[src/rtl/dotprod_seq_ctrl_if.sv]
// Job, operand and result channels of the dot-product sequencer.
// Every channel is valid/ready: a transfer occurs on a rising clock edge when valid and ready are both high.
interface dotprod_seq_ctrl_if #(
  parameter int IN_SIZE_0  = 4,
  parameter int IN_SIZE_1  = 8,
  parameter int ARRAY_SIZE = 8,
  parameter int MAX_LEN    = 64,
  parameter int ACC_SIZE   = 32
) ();
  localparam int LEN_W = $clog2(MAX_LEN + 1);

  logic                                  job_valid_i;
  logic                                  job_ready_o;
  logic [LEN_W-1:0]                      job_len_i;
  logic                                  op_valid_i;
  logic                                  op_ready_o;
  logic [ARRAY_SIZE-1:0][IN_SIZE_0-1:0]  op_0_i;
  logic [ARRAY_SIZE-1:0][IN_SIZE_1-1:0]  op_1_i;
  logic                                  res_valid_o;
  logic                                  res_ready_i;
  logic [ACC_SIZE-1:0]                   res_data_o;

  modport slave (
    input  job_valid_i, job_len_i, op_valid_i, op_0_i, op_1_i, res_ready_i,
    output job_ready_o, op_ready_o, res_valid_o, res_data_o
  );

  modport master (
    output job_valid_i, job_len_i, op_valid_i, op_0_i, op_1_i, res_ready_i,
    input  job_ready_o, op_ready_o, res_valid_o, res_data_o
  );
endinterface

[src/rtl/dotprod_seq_ctrl.sv]
// Sequencer for the combinational signed multiplier array: feeds operand beats, reduces partial products, accumulates.
// Optional ACC_SAT_EN: saturating accumulate instead of wrapping modulo 2^ACC_SIZE.
module dotprod_seq_ctrl #(
  parameter int IN_SIZE_0  = 4,
  parameter int IN_SIZE_1  = 8,
  parameter int ARRAY_SIZE = 8,
  parameter int MAX_LEN    = 64,
  parameter int ACC_SIZE   = 32,
  localparam int PP_PER_MUL   = (IN_SIZE_1 + 2) / 3,
  localparam int PP_PER_ARRAY = PP_PER_MUL * ARRAY_SIZE,
  localparam int PP_SIZE      = IN_SIZE_0 + IN_SIZE_1,
  localparam int LEN_W        = $clog2(MAX_LEN + 1)
) (
  input  logic                                   clk_i,
  input  logic                                   rst_ni,
  dotprod_seq_ctrl_if.slave                      bus,
  output logic [ARRAY_SIZE-1:0][IN_SIZE_0-1:0]   arr_in_0_o,
  output logic [ARRAY_SIZE-1:0][IN_SIZE_1-1:0]   arr_in_1_o,
  input  logic [PP_PER_ARRAY-1:0][PP_SIZE-1:0]   arr_pp_i,
  output logic                                   busy_o,
  output logic [1:0]                             dbg_state_o
);
  localparam logic [1:0] S_IDLE  = 2'd0;
  localparam logic [1:0] S_FEED  = 2'd1;
  localparam logic [1:0] S_DRAIN = 2'd2;
  localparam logic [1:0] S_DONE  = 2'd3;

`ifdef ACC_SAT_EN
  localparam int SUM_W = ACC_SIZE + $clog2(ARRAY_SIZE) + 1;
`else
  localparam int SUM_W = ACC_SIZE;
`endif

  logic [1:0]                           state_q, state_d;
  logic [LEN_W-1:0]                     len_q, len_d;
  logic [LEN_W-1:0]                     cnt_q, cnt_d;
  logic [ACC_SIZE-1:0]                  acc_q, acc_d;
  logic                                 s1_vld_q, s1_vld_d;
  logic [ARRAY_SIZE-1:0][IN_SIZE_0-1:0] arr0_q, arr0_d;
  logic [ARRAY_SIZE-1:0][IN_SIZE_1-1:0] arr1_q, arr1_d;

  logic [LEN_W-1:0]    len_clamp;
  logic [PP_SIZE-1:0]  lane_prod;
  logic [SUM_W-1:0]    beat_sum;
  logic [ACC_SIZE-1:0] acc_next;

  // A lane's PPs summed modulo 2^PP_SIZE give its exact signed product.
  always_comb begin
    beat_sum  = '0;
    lane_prod = '0;
    for (int i = 0; i < ARRAY_SIZE; i++) begin
      lane_prod = '0;
      for (int k = 0; k < PP_PER_MUL; k++) begin
        lane_prod = lane_prod + arr_pp_i[i*PP_PER_MUL + k];
      end
      beat_sum = beat_sum + {{(SUM_W-PP_SIZE){lane_prod[PP_SIZE-1]}}, lane_prod};
    end
  end

`ifdef ACC_SAT_EN
  logic [SUM_W-1:0] acc_sum;
  logic             acc_ovf;
  always_comb begin
    acc_sum  = {{(SUM_W-ACC_SIZE){acc_q[ACC_SIZE-1]}}, acc_q} + beat_sum;
    // In range only when every bit from the ACC sign bit upward agrees.
    acc_ovf  = !((&acc_sum[SUM_W-1:ACC_SIZE-1]) || !(|acc_sum[SUM_W-1:ACC_SIZE-1]));
    acc_next = acc_sum[ACC_SIZE-1:0];
    if (acc_ovf) begin
      acc_next = acc_sum[SUM_W-1] ? {1'b1, {(ACC_SIZE-1){1'b0}}} : {1'b0, {(ACC_SIZE-1){1'b1}}};
    end
  end
`else
  always_comb acc_next = acc_q + beat_sum;
`endif

  always_comb begin
    len_clamp = (bus.job_len_i > LEN_W'(MAX_LEN)) ? LEN_W'(MAX_LEN) : bus.job_len_i;
    state_d   = state_q;
    len_d     = len_q;
    cnt_d     = cnt_q;
    acc_d     = s1_vld_q ? acc_next : acc_q;
    s1_vld_d  = 1'b0;
    arr0_d    = arr0_q;
    arr1_d    = arr1_q;
    case (state_q)
      S_IDLE: begin
        if (bus.job_valid_i) begin
          len_d   = len_clamp;
          cnt_d   = '0;
          acc_d   = '0;
          state_d = (len_clamp == '0) ? S_DONE : S_FEED;
        end
      end
      S_FEED: begin
        if (bus.op_valid_i) begin
          arr0_d   = bus.op_0_i;
          arr1_d   = bus.op_1_i;
          s1_vld_d = 1'b1;
          cnt_d    = cnt_q + LEN_W'(1);
          if (cnt_q == len_q - LEN_W'(1)) state_d = S_DRAIN;
        end
      end
      S_DRAIN: state_d = S_DONE;
      S_DONE: begin
        if (bus.res_ready_i) state_d = S_IDLE;
      end
      default: state_d = S_IDLE;
    endcase
  end

  always_ff @(posedge clk_i or negedge rst_ni) begin
    if (!rst_ni) begin
      state_q  <= S_IDLE;
      len_q    <= '0;
      cnt_q    <= '0;
      acc_q    <= '0;
      s1_vld_q <= 1'b0;
      arr0_q   <= '0;
      arr1_q   <= '0;
    end else begin
      state_q  <= state_d;
      len_q    <= len_d;
      cnt_q    <= cnt_d;
      acc_q    <= acc_d;
      s1_vld_q <= s1_vld_d;
      arr0_q   <= arr0_d;
      arr1_q   <= arr1_d;
    end
  end

  assign bus.job_ready_o = (state_q == S_IDLE);
  assign bus.op_ready_o  = (state_q == S_FEED);
  assign bus.res_valid_o = (state_q == S_DONE);
  assign bus.res_data_o  = (state_q == S_DONE) ? acc_q : '0;
  assign arr_in_0_o      = arr0_q;
  assign arr_in_1_o      = arr1_q;
  assign busy_o          = (state_q != S_IDLE);
  assign dbg_state_o     = state_q;
endmodule
[src/flat_wrapper.sv]
// flat-port wrapper written by rule: the top's interface ports become plain ports
module dotprod_seq_ctrl_flat 
#(
  parameter int IN_SIZE_0  = 4,
  parameter int IN_SIZE_1  = 8,
  parameter int ARRAY_SIZE = 8,
  parameter int MAX_LEN    = 64,
  parameter int ACC_SIZE   = 32,
  localparam int PP_PER_MUL   = (IN_SIZE_1 + 2) / 3,
  localparam int PP_PER_ARRAY = PP_PER_MUL * ARRAY_SIZE,
  localparam int PP_SIZE      = IN_SIZE_0 + IN_SIZE_1,
  localparam int LEN_W        = $clog2(MAX_LEN + 1)
)
  (clk_i, rst_ni, arr_in_0_o, arr_in_1_o, arr_pp_i, busy_o, dbg_state_o, bus_job_valid_i, bus_job_len_i, bus_op_valid_i, bus_op_0_i, bus_op_1_i, bus_res_ready_i, bus_job_ready_o, bus_op_ready_o, bus_res_valid_o, bus_res_data_o);
  dotprod_seq_ctrl_if #(.IN_SIZE_0(IN_SIZE_0), .IN_SIZE_1(IN_SIZE_1), .ARRAY_SIZE(ARRAY_SIZE), .MAX_LEN(MAX_LEN), .ACC_SIZE(ACC_SIZE)) bus_i ();
  input  logic clk_i;
  input  logic rst_ni;
  output logic [ARRAY_SIZE-1:0][IN_SIZE_0-1:0] arr_in_0_o;
  output logic [ARRAY_SIZE-1:0][IN_SIZE_1-1:0] arr_in_1_o;
  input  logic [PP_PER_ARRAY-1:0][PP_SIZE-1:0] arr_pp_i;
  output logic busy_o;
  output logic [1:0] dbg_state_o;
  input wire logic [$bits(bus_i.job_valid_i)-1:0] bus_job_valid_i;
  input wire logic [$bits(bus_i.job_len_i)-1:0] bus_job_len_i;
  input wire logic [$bits(bus_i.op_valid_i)-1:0] bus_op_valid_i;
  input wire logic [$bits(bus_i.op_0_i)-1:0] bus_op_0_i;
  input wire logic [$bits(bus_i.op_1_i)-1:0] bus_op_1_i;
  input wire logic [$bits(bus_i.res_ready_i)-1:0] bus_res_ready_i;
  output wire logic [$bits(bus_i.job_ready_o)-1:0] bus_job_ready_o;
  output wire logic [$bits(bus_i.op_ready_o)-1:0] bus_op_ready_o;
  output wire logic [$bits(bus_i.res_valid_o)-1:0] bus_res_valid_o;
  output wire logic [$bits(bus_i.res_data_o)-1:0] bus_res_data_o;
  assign bus_i.job_valid_i = bus_job_valid_i;
  assign bus_i.job_len_i = bus_job_len_i;
  assign bus_i.op_valid_i = bus_op_valid_i;
  assign bus_i.op_0_i = bus_op_0_i;
  assign bus_i.op_1_i = bus_op_1_i;
  assign bus_i.res_ready_i = bus_res_ready_i;
  assign bus_job_ready_o = bus_i.job_ready_o;
  assign bus_op_ready_o = bus_i.op_ready_o;
  assign bus_res_valid_o = bus_i.res_valid_o;
  assign bus_res_data_o = bus_i.res_data_o;
  dotprod_seq_ctrl #(.IN_SIZE_0(IN_SIZE_0), .IN_SIZE_1(IN_SIZE_1), .ARRAY_SIZE(ARRAY_SIZE), .MAX_LEN(MAX_LEN), .ACC_SIZE(ACC_SIZE)) u_core (.clk_i(clk_i), .rst_ni(rst_ni), .bus(bus_i), .arr_in_0_o(arr_in_0_o), .arr_in_1_o(arr_in_1_o), .arr_pp_i(arr_pp_i), .busy_o(busy_o), .dbg_state_o(dbg_state_o));
endmodule
[config.mk]
export PLATFORM = ihp-sg13g2
export DESIGN_NAME = dotprod_seq_ctrl_flat
export DESIGN_NICKNAME = d
export VERILOG_FILES = /design/src/rtl/dotprod_seq_ctrl_if.sv /design/src/rtl/dotprod_seq_ctrl.sv /design/src/flat_wrapper.sv
export SDC_FILE = /design/constraint.sdc
export NUM_CORES = 1
export LEC_CHECK = 0
export BUFFER_PORTS_ARGS = -buffer_cell sg13g2_buf_2
export CAP_MARGIN = 20
export CORE_ASPECT_RATIO = 0.5
export CORE_MARGIN = 22
export CORE_UTILIZATION = 50
export DETAILED_ROUTE_END_ITERATION = 10
export PLACE_DENSITY = 0.75
export SKIP_LAST_GASP = 1
export SLEW_MARGIN = 20
export SYNTH_ARGS = -nofsm -noshare
export SYNTH_HDL_FRONTEND = slang
export SYNTH_SLANG_ARGS = --single-unit
[constraint.sdc]
create_clock -name clk_i -period 11.04 [get_ports clk_i]
set_input_delay 1.104 -clock clk_i [delete_from_list [all_inputs] [get_ports clk_i]]
set_output_delay 1.104 -clock clk_i [all_outputs]
set_load 0.005 [all_outputs]
Yosys cells after proc, flatten, opt, wreduce, memory -nomap -nowiden
Index checks and enable logic that the tools add are counted.
{"block": "totals", "inputBits": 396, "wordCells": 80, "reg_bits": 145}
{"block": "op_classes", "reduce_logical": 8, "n_addsub": 26, "n_eq_ne": 8, "n_mux": 16, "magnitude_cmp": 1}
{"operator": "$add 32x32->32", "count": 7}
{"operator": "$add 12x12->12", "count": 16}
{"operator": "$mux 32", "count": 4}
{"operator": "$mux 7", "count": 3}
{"operator": "$pmux 7 s2", "count": 1}
{"operator": "$add 12x12->13", "count": 1}
{"operator": "$mux 2", "count": 5}
{"operator": "$pmux 2 s4", "count": 1}
{"operator": "$add 7x1->7 const B", "count": 1}
{"operator": "$eq 7x7->1", "count": 1}
{"operator": "$gt 7x7->1 const B", "count": 1}
{"operator": "$logic_not 7->1", "count": 1}
{"operator": "$sub 7x1->7 const B", "count": 1}
{"operator": "$ne 2x2->1 const B", "count": 3}
{"operator": "$eq 2x2->1 const B", "count": 2}
{"operator": "$reduce_and 2->1", "count": 2}
{"operator": "$reduce_and 4->1", "count": 1}
{"operator": "$reduce_bool 2->1", "count": 2}
{"operator": "$reduce_and 3->1", "count": 1}
{"operator": "$eq 2x1->1 const B", "count": 1}
{"operator": "$logic_not 2->1", "count": 1}
{"operator": "$mux 1", "count": 2}
{"operator": "$ne 2x1->1 const B", "count": 1}

Longest topological paths before layout
Gate-level depths: netlist (run 1).
{"block": "logic_depth", "depth_word": 13, "mapped_depth": 45, "depth_no_buf": 32}

Worst setup path before layout (run 1)
OpenSTA, ideal clock, no wires.
{"block": "synth_path", "path_type": "input to register", "from": "in arr_pp_i[13] (netlist name)", "to": "reg u_core.acc_q[31]", "t_required_ns": 10.919, "setup_ns": 0.121, "path_buffers": 9, "arrival_time_ns": 5.674, "slack_ns": 5.245, "stages": 41, "path_cell_list": "buf_8 xnor2_1 xnor2_1 nand3_1 a221oi_1 buf_4 nor4_1 nor4_2 buf_4 o21ai_1 a221oi_1 or3_1 nand3_1 or3_1 buf_1 and3_1 or3_1 buf_2 [... 5 more ...] o21ai_1 nand4_1 or3_1 buf_4 nand4_1 nand4_1 o21ai_1 a22oi_1 or4_1 buf_4 nand4_1 a22oi_1 nor4_2 nor2b_1 a21oi_2 xnor2_1 a21o_1 a21oi_2"}
{"block": "synth_via", "elab_chain_len": 13}
{"element": "from (decl)", "line": "flat_wrapper.sv:20", "rtl": "input logic [PP_PER_ARRAY-1:0][PP_SIZE-1:0] arr_pp_i;"}
{"element": "$add 12x12->12 * (2 in a row)", "line": "dotprod_seq_ctrl.sv:54", "rtl": "lane_prod = lane_prod + arr_pp_i[i*PP_PER_MUL + k];"}
{"element": "$add 12x12->13 *", "line": "dotprod_seq_ctrl.sv:56", "rtl": "beat_sum = beat_sum + {{(SUM_W-PP_SIZE){lane_prod[PP_SIZE-1]}}, lane_prod};"}
{"element": "$add 32x32->32 * (6 in a row)", "line": "dotprod_seq_ctrl.sv:56"}
{"element": "$add 32x32->32 *", "line": "dotprod_seq_ctrl.sv:73", "rtl": "always_comb acc_next = acc_q + beat_sum;"}
{"element": "$mux 32 *", "line": "dotprod_seq_ctrl.sv:81", "rtl": "acc_d = s1_vld_q ? acc_next : acc_q;"}
{"element": "$mux 32", "line": "dotprod_seq_ctrl.sv:87", "rtl": "if (bus.job_valid_i) begin"}
{"element": "$mux 32 *", "line": "dotprod_seq_ctrl.sv:85", "rtl": "case (state_q)"}
{"element": "via u_core.acc_d[31]", "line": "dotprod_seq_ctrl.sv:37", "rtl": "logic [ACC_SIZE-1:0] acc_q, acc_d;"}
{"element": "to (signal assigned)", "line": "dotprod_seq_ctrl.sv:116", "rtl": "acc_q <= '0;"}
{"element": "to (signal assigned)", "line": "dotprod_seq_ctrl.sv:124", "rtl": "acc_q <= acc_d;"}
{"element": "to (decl)", "line": "dotprod_seq_ctrl.sv:37"}
The timed path passes the listed nets; every way through them passes the cells marked *.
A chain may end at the register's enable or synchronous reset.

Worst setup path in the final report (run 1)
{"block": "layout_path", "from": "in arr_pp_i[26] (netlist name)", "to": "reg u_core.acc_q[31]"}
{"block": "layout_via", "elab_chain_len": 12}
{"element": "$add 12x12->12 *", "line": "dotprod_seq_ctrl.sv:54"}
{"element": "$add 12x12->13 *", "line": "dotprod_seq_ctrl.sv:56"}
{"element": "$add 32x32->32 * (6 in a row)", "line": "dotprod_seq_ctrl.sv:56"}
{"element": "$add 32x32->32 *", "line": "dotprod_seq_ctrl.sv:73"}
{"element": "$mux 32 *", "line": "dotprod_seq_ctrl.sv:81"}
{"element": "$mux 32", "line": "dotprod_seq_ctrl.sv:87"}
{"element": "$mux 32 *", "line": "dotprod_seq_ctrl.sv:85"}
{"element": "via u_core.acc_d[31]", "line": "dotprod_seq_ctrl.sv:37"}
Marked as above.

==> results of run 1 <==
-- per-stage QoR --
stage	utilization, %	hold slack (ps)	setup WS [ps]	area (µm²)	instances
3_5_place_dp	52.6	296	3940	44000	3752
2_1_floorplan	-	271	5240	41900	3509
4_1_cts	55.4	302	4230	46300	3816
6_report	55.4	296	4140	46300	3816
5_1_grt	55.4	313	3590	46300	3816
3_3_place_gp	52.6	287	4140	44000	3752
-- final timing paths --
path                            startpoint                    end  slack (ps)  cells past startpoint
hold reg to reg            u_core.len_q[2]        u_core.len_q[2]         300                      2
setup reg to reg           u_core.acc_q[4]       u_core.acc_q[31]        6690                     26
min in group asynchronous           rst_ni       u_core.acc_q[27]        1080                      1
hold / removal             u_core.len_q[2]        u_core.len_q[2]         300                      2
max in group asynchronous           rst_ni  u_core.arr_in_0_o[21]        8630                      6
setup / recovery              arr_pp_i[26]       u_core.acc_q[31]        4140                     35
-- flip-flops by register name, summed over array words and instances (netlist names) --
register,count
u_core.cnt_q,7
u_core.arr_in_1_o,64
u_core.len_q,7
u_core.acc_q,32
u_core.arr_in_0_o,32
u_core.dbg_state_o,2
u_core.s1_vld_q,1
-- per-layer routing --
layer   global-route usage, %  share of wire, %  vias to the layer above  wire (µm)
Metal5                      0                 0                        -          0
Metal4                  0.373               4.5                        0       4580
Metal3                   16.2                40                      716      41000
Metal2                   29.3                55                    11200      55900
Metal1                      -                 -                    12600          -
-- cell type report --
cell class              count  share of cell area, %
multi-input cells        2842                   66.1
flip-flops and latches    145                   15.3
repair buffers            652                   12.3
clock buffers              49                   4.80
inverters                 113                   1.33
clock inverters            15                  0.176
-- critical path, delay by kind of cell --
kind	cells	cell delay, ps
AO/OA/AOI/OAI	13	2270
XOR/XNOR	5	800
buffers and inverters	4	600
AND/OR/NAND/NOR	13	2250
-- kinds of logic after synthesis --
family / count (synthesis)
simple gates: 1356
flops: 145
xor+xnor: 542
compound gates: 817
mux: 127
buf+inv: 522
-- cell usage in the layout (no fill, tap or decap), types with 26 or more instances in the layout --
master	Yosys	routed
a21o_1	79	79
or2_1	76	76
or3_1	33	33
mux2_1	126	126
nor4_1	37	37
dfrbpq_1	145	145
nand4_1	53	53
nor2_1	310	310
o21ai_1	331	331
nand3_1	102	102
nand2b_1	83	83
a22oi_1	67	67
a221oi_1	89	89
xor2_1	121	121
nor3_1	72	72
buf_2	57	529
and3_1	26	26
buf_16	2	49
nor2b_1	41	41
inv_1	113	128
a21oi_1	241	241
buf_1	305	123
and2_1	118	118
xnor2_1	421	421
nand2_1	314	314
==> flow_summary.ini, run 1 <==
[status]
status = finished with violations
violations = fanout limit

[routing]
ant_nets = 0
drc = 0
vias = 24500
route.final.wire_length_um = 101000
dr.pass1.iters = 5
first_iter_violations = 1418
post_drt_wl_per_cell_um = 26.6
via_per_inst = 6.42

[die]
core_um2 = 83600
die_area_um2 = 113000
tap_cells = 0
rows = 54
die_h_um = 249
io_pins = 530
start_util_pct = 50.2
die_x_um = 454

[grt]
grt_pass1_vias = 23000
track_usage_pct = 11.1
gr-total-overflow = 0
grt_pass1_wl_um = 153000
grt_antenna_before_repair = 0
grt_max_degree = 17

[synth]
syn_inst = 3509
yosysMostFrequentCell = xnor2_1
synth_compound_area_share_pct = 19.9
synth_comb_area_leader = simple AND/OR/NAND/NOR gates
yosys-top-cells-area = dfrbpq_1 (17%), xnor2_1 (15%), o21ai_1 (7.2%)
synth_nets = 3905
ys_seq_area_share_pct = 16.9
ys_seq_elements = 145
yosysWarnings = 1
syn-cell-area_um2 = 41900
synth_cell_type_count = 43
netlist_top_cells_count = xnor2_1 (421), o21ai_1 (331), nand2_1 (314), nor2_1 (310), buf_1 (305)
yosysTopAreaCell = dfrbpq_1
netlist.area_leader.share_pct = 16.9
synthSimpleGateAreaFrac_pct = 28.7
avgSynthCellArea_um2 = 12.0
synth_flop_cell = dfrbpq_1
synthXorXnorAreaFrac_pct = 18.8
synth_mux_area_share_pct = 5.50

[sta]
finalHoldViolCount = 0
period_minus_slack_ps = 6900
fmax_mhz = 145
finClkSkew_ps = 21.6
rsz0062_at_grt = no
maxSlewViolCount = 0
setup_viol_count_final = 0
drv_fanout = 1
relSlewSlack_pct = 79.7
tns_ps = 0
tightest_slew_ps = 510
finalCritPeriodShare_pct = 62.5

[cells_and_area]
fill_cells = 4851
area_growth_pct = 10.3
final_nets = 4199
layout-drive-gt1-share_pct = 16.4
regArea_um2 = 7100
multi_input_area_um2 = 30600
diodes = 0

[clocking]
clock_path_buffers = 3
cts_buffers = 49
cts_num_sinks = 145
postCtsSetupRepairBufs = 0
cts.clk_slew.worst_paths_ps = 20
clkLatencyLatePin_ps = 290
cts.repair.resized = 0
cts_hold_buf = 0
h-tree-depth = 5
cts-root-buf = buf_16
cts_tree = built

[critical_path]
required_ps = 11200
critical_path.endpoint_type = flip-flop
arrival_ps = 7060
cp_slowest_cell = o21ai_1
crit_top_cell = xnor2_1
crit_fanout = 8
worstSetupPathType = input port to flip-flop
start_kind = input port
slowest_delay_ps = 350

[worst_hold_path]
hold_path_class = flip-flop to flip-flop

[placed_design]
detailed_place_hpwl_um = 85300
port_buffers = 529
gp_congestion = 0.622

[job]
maxCapViolations = 0
Power of run 1 is left out: the tool's default activity adds up to more than one toggle a clock period on the data nets, which glitch-free logic cannot reach.
==> run 2, diff against run 1 <==
Clock period 11.04 ns to 6.95 ns, I/O delays scaled along.
==> run 2 against run 1 <==
Effect of this change:
- the flow still finishes with violations (fanout limit)
- critical path depth stayed put
- flip-flop and latch count unchanged
- first-iteration DRC count up 12%
- routed wire length rose by 0.51%
- non-clock buffer count rose by 3
- global-route usage about the same
- die area is the same
- cell area barely moved
- utilization is essentially flat
- via count increased by 0.65%
- worst hold slack better by 1.4 ps
- critical path type unchanged
- critical endpoint unchanged
==> flow_summary.ini, run 2 (same netlist as run 1, synthesis figures left out) <==
[clocking]
cts_num_sinks = 145
h-tree-depth = 5
cts.repair.resized = 0
cts_hold_buf = 0
cts_tree = built
cts_buffers = 49
cts-root-buf = buf_16
cts.clk_slew.worst_paths_ps = 20
postCtsSetupRepairBufs = 0
clkLatencyLatePin_ps = 290
clock_path_buffers = 3

[grt]
grt_max_degree = 17
grt_antenna_before_repair = 0
track_usage_pct = 11.1
grt_pass1_vias = 22800
gr-total-overflow = 0
grt_pass1_wl_um = 154000

[sta]
rsz0062_at_grt = no
finClkSkew_ps = 17.3
finalCritPeriodShare_pct = 91.5
finalHoldViolCount = 0
period_minus_slack_ps = 6360
fin_ws_ps = 593
tns_ps = 0
fmax_mhz = 157
maxSlewViolCount = 0
setup_viol_count_final = 0
drv_fanout = 1
tightest_slew_ps = 470
relSlewSlack_pct = 81.3
whs_ps = 297

[routing]
drc = 0
wl_metal4_um = 5780
ant_nets = 0
wl_metal2_um = 55400
route.metal3.wl_um = 40600
via_per_inst = 6.45
highest_layer = Metal5
vias = 24600
route.final.wire_length_um = 102000
dr.pass1.iters = 5
first_iter_violations = 1589
post_drt_wl_per_cell_um = 26.7

[status]
status = finished with violations
violations = fanout limit

[worst_hold_path]
hold_path_class = flip-flop to flip-flop

[job]
maxCapViolations = 0

[cells_and_area]
final_nets = 4202
area_growth_pct = 10.4
largest_register_ffs = 64
layout-drive-gt1-share_pct = 16.4
regArea_um2 = 7100
diodes = 0
final_cell_mix = buf_2 (531), xnor2_1 (421), o21ai_1 (331)
fill_cells = 4866
layout_commonest_cell = buf_2
multi_input_area_um2 = 30600

[die]
die_area_um2 = 113000
start_util_pct = 50.2
die_x_um = 454
rows = 54
io_pins = 530
tap_cells = 0
die_h_um = 249
core_um2 = 83600

[critical_path]
worstSetupPathType = input port to flip-flop
cp_slowest_cell = a221oi_1
slowest_delay_ps = 430
critical_path.endpoint_type = flip-flop
required_ps = 7110
crit_fanout = 8
start_kind = input port
arrival_ps = 6520

[placed_design]
detailed_place_hpwl_um = 85700
port_buffers = 529
pre_cts_ws_ps = 342
gp_congestion = 0.622
[run 2: final timing paths]
path / slack, ps / start / endpoint / cells past startpoint
max: 590 / arr_pp_i[13] / u_core.acc_q[31] / 35
min: 300 / u_core.len_q[2] / u_core.len_q[2] / 2
max reg2reg: 2610 / u_core.acc_q[4] / u_core.acc_q[31] / 26
min reg2reg: 300 / u_core.len_q[2] / u_core.len_q[2] / 2
max in group asynchronous: 5280 / rst_ni / u_core.arr_in_1_o[56] / 5
min in group asynchronous: 840 / rst_ni / u_core.arr_in_1_o[42] / 2
[run 2: routing by layer]
metal	GRT usage (%)	vias up
Metal3	16.0	882
Metal2	29.5	11200
Metal1	-	12600
Metal4	0.346	10
Metal5	0.0683	-
[run 2: critical path, delay by kind of cell]
family,cells,cell delay [ps]
XOR/XNOR,5,730
buffers and inverters,3,480
AO/OA/AOI/OAI,13,2350
AND/OR/NAND/NOR,14,2250
[run 2: per-stage QoR]
stage | utilization, % | instance area, µm² | std cells
2_1_floorplan | - | 41900 | 3509
3_3_place_gp | 52.7 | 44000 | 3755
3_5_place_dp | 52.7 | 44000 | 3755
4_1_cts | 55.4 | 46300 | 3819
5_1_grt | 55.4 | 46300 | 3819
6_report | 55.4 | 46300 | 3819
[run 2: layout make-up]
cell class / count / area share [%]
timing repair buffer: 655 / 12.3
inverter: 113 / 1.33
sequential: 145 / 15.3
clock buffer: 49 / 4.80
multi-input combinational: 2842 / 66.0
clock inverter: 15 / 0.176
Power of run 2 is left out for the same reason.
==> run 3, diff against run 2 <==
Settings changed: CORE_UTILIZATION 50 to 35, PLACE_DENSITY 0.75 to 0.57.
==> run 3 against run 2 <==
Effect of this change:
- the run still ends with fanout limit unresolved
- cell area barely moved
- via count fell by 2.5%
- flip-flop and latch count did not move
- die area rose by 37%
- routed wire length rose by 5.2%
- utilization fell by 16 points
- critical path depth fell by 2
- maximum frequency rose by 3.0%
- worst hold slack got worse by 3.0 ps
- critical endpoint unchanged
==> flow_summary.ini, run 3 (same netlist as run 1, synthesis figures left out) <==
[status]
status = finished with violations
violations = fanout limit

[grt]
track_usage_pct = 8.57
grt_max_degree = 17
grt_antenna_before_repair = 0
grt_pass1_vias = 23200
gr-total-overflow = 0
grt_pass1_wl_um = 161000

[sta]
finalCritPeriodShare_pct = 88.8
finalHoldViolCount = 0
relSlewSlack_pct = 79.8
period_minus_slack_ps = 6170
maxSlewViolCount = 0
setup_viol_count_final = 0
rsz0062_at_grt = no
fmax_mhz = 162
tightest_slew_ps = 507
finClkSkew_ps = 7.51
drv_fanout = 1
tns_ps = 0

[worst_hold_path]
hold_depth = 2
hold_path_end = u_core.len_q[2]
hold_path_class = flip-flop to flip-flop
holdCritStartpoint = u_core.len_q[2]

[placed_design]
port_buffers = 529
gp_congestion = 0.593
detailed_place_hpwl_um = 91800

[routing]
ant_nets = 0
drc = 0
dr.pass1.iters = 4
via_per_inst = 6.29
wl_metal4_um = 3600
first_iter_violations = 1349
route.final.wire_length_um = 107000
vias = 24000
wl_metal2_um = 60000
route.metal3.wl_um = 43600
post_drt_wl_per_cell_um = 28.1

[critical_path]
r2r-start = u_core.acc_q[4]
arrival_ps = 6330
worstSetupPathType = input port to flip-flop
slowest_delay_ps = 300
cp_slowest_cell = mux2_1
required_ps = 7110
start_kind = input port
crit_fanout = 7
r2r_end = u_core.acc_q[31]
r2r_setup_slack_ps = 2570
critical_path.endpoint_type = flip-flop
rr_worst_depth = 26

[die]
start_util_pct = 35.5
rows = 64
tap_cells = 0
die_x_um = 534
die_h_um = 289
die_area_um2 = 154000
io_pins = 530
core_um2 = 118000

[clocking]
clock_path_buffers = 3
cts_hold_buf = 0
clkLatencyLatePin_ps = 290
cts_num_sinks = 145
cts_tree = built
cts-root-buf = buf_16
cts_buffers = 49
h-tree-depth = 5
cts.repair.resized = 0
postCtsSetupRepairBufs = 0
cts.clk_slew.worst_paths_ps = 20

[cells_and_area]
layout-drive-gt1-share_pct = 16.4
fill_cells = 7723
largest_register_ffs = 64
area_growth_pct = 10.4
diodes = 0
layout_commonest_cell = buf_2
final_nets = 4204
final_cell_mix = buf_2 (531), xnor2_1 (421), o21ai_1 (331)

[job]
maxCapViolations = 0
## run 3: cell type report
cell class,count,area (µm²),share of cell area (%)
timing repair buffer,657,5730,12.4
sequential,145,7100,15.3
inverter,113,615,1.33
clock buffer,49,2220,4.80
clock inverter,15,81.6,0.176
multi-input combinational,2842,30600,66.0
## run 3: how the worst max path moves through the flow
stage	start	endpoint	cells after the start
after floorplan	arr_pp_i[13]	u_core.acc_q[31]	41
after global placement	arr_pp_i[13]	u_core.acc_q[31]	34
after detailed placement	arr_pp_i[13]	u_core.acc_q[31]	34
after CTS	arr_pp_i[13]	u_core.acc_q[31]	34
after global routing	arr_pp_i[13]	u_core.acc_q[31]	34
final	arr_pp_i[48]	u_core.acc_q[31]	33
## run 3: per-stage QoR
step / cells / area [µm²] / worst slack [ps] / hold slack (ps) / util (%)
floorplan: 3509 / 41900 / 1560 / 271 / -
finish: 3821 / 46300 / 777 / 294 / 39.2
global placement: 3757 / 44000 / 560 / 285 / 37.2
detailed placement: 3757 / 44000 / 432 / 290 / 37.2
CTS: 3821 / 46300 / 723 / 296 / 39.2
global route: 3821 / 46300 / 154 / 315 / 39.2
## run 3: worst max-delay path, delay by kind of cell
kind	cells	cell delay (ps)
AOI/OAI and AO/OA	14	2310
xor gates and xnor gates	6	1150
buffers and inverters	1	70
muxes	1	300
and+or+nand+nor	11	1810
## run 3: routing by layer
layer   track usage, %  share of wire (%)  vias up
Metal1               -                  -    12500
Metal2            22.4                 56    10900
Metal3            12.7                 41      576
Metal4           0.145                3.4        2
Metal5               0             0.0019        -
Power of run 3 is left out for the same reason.
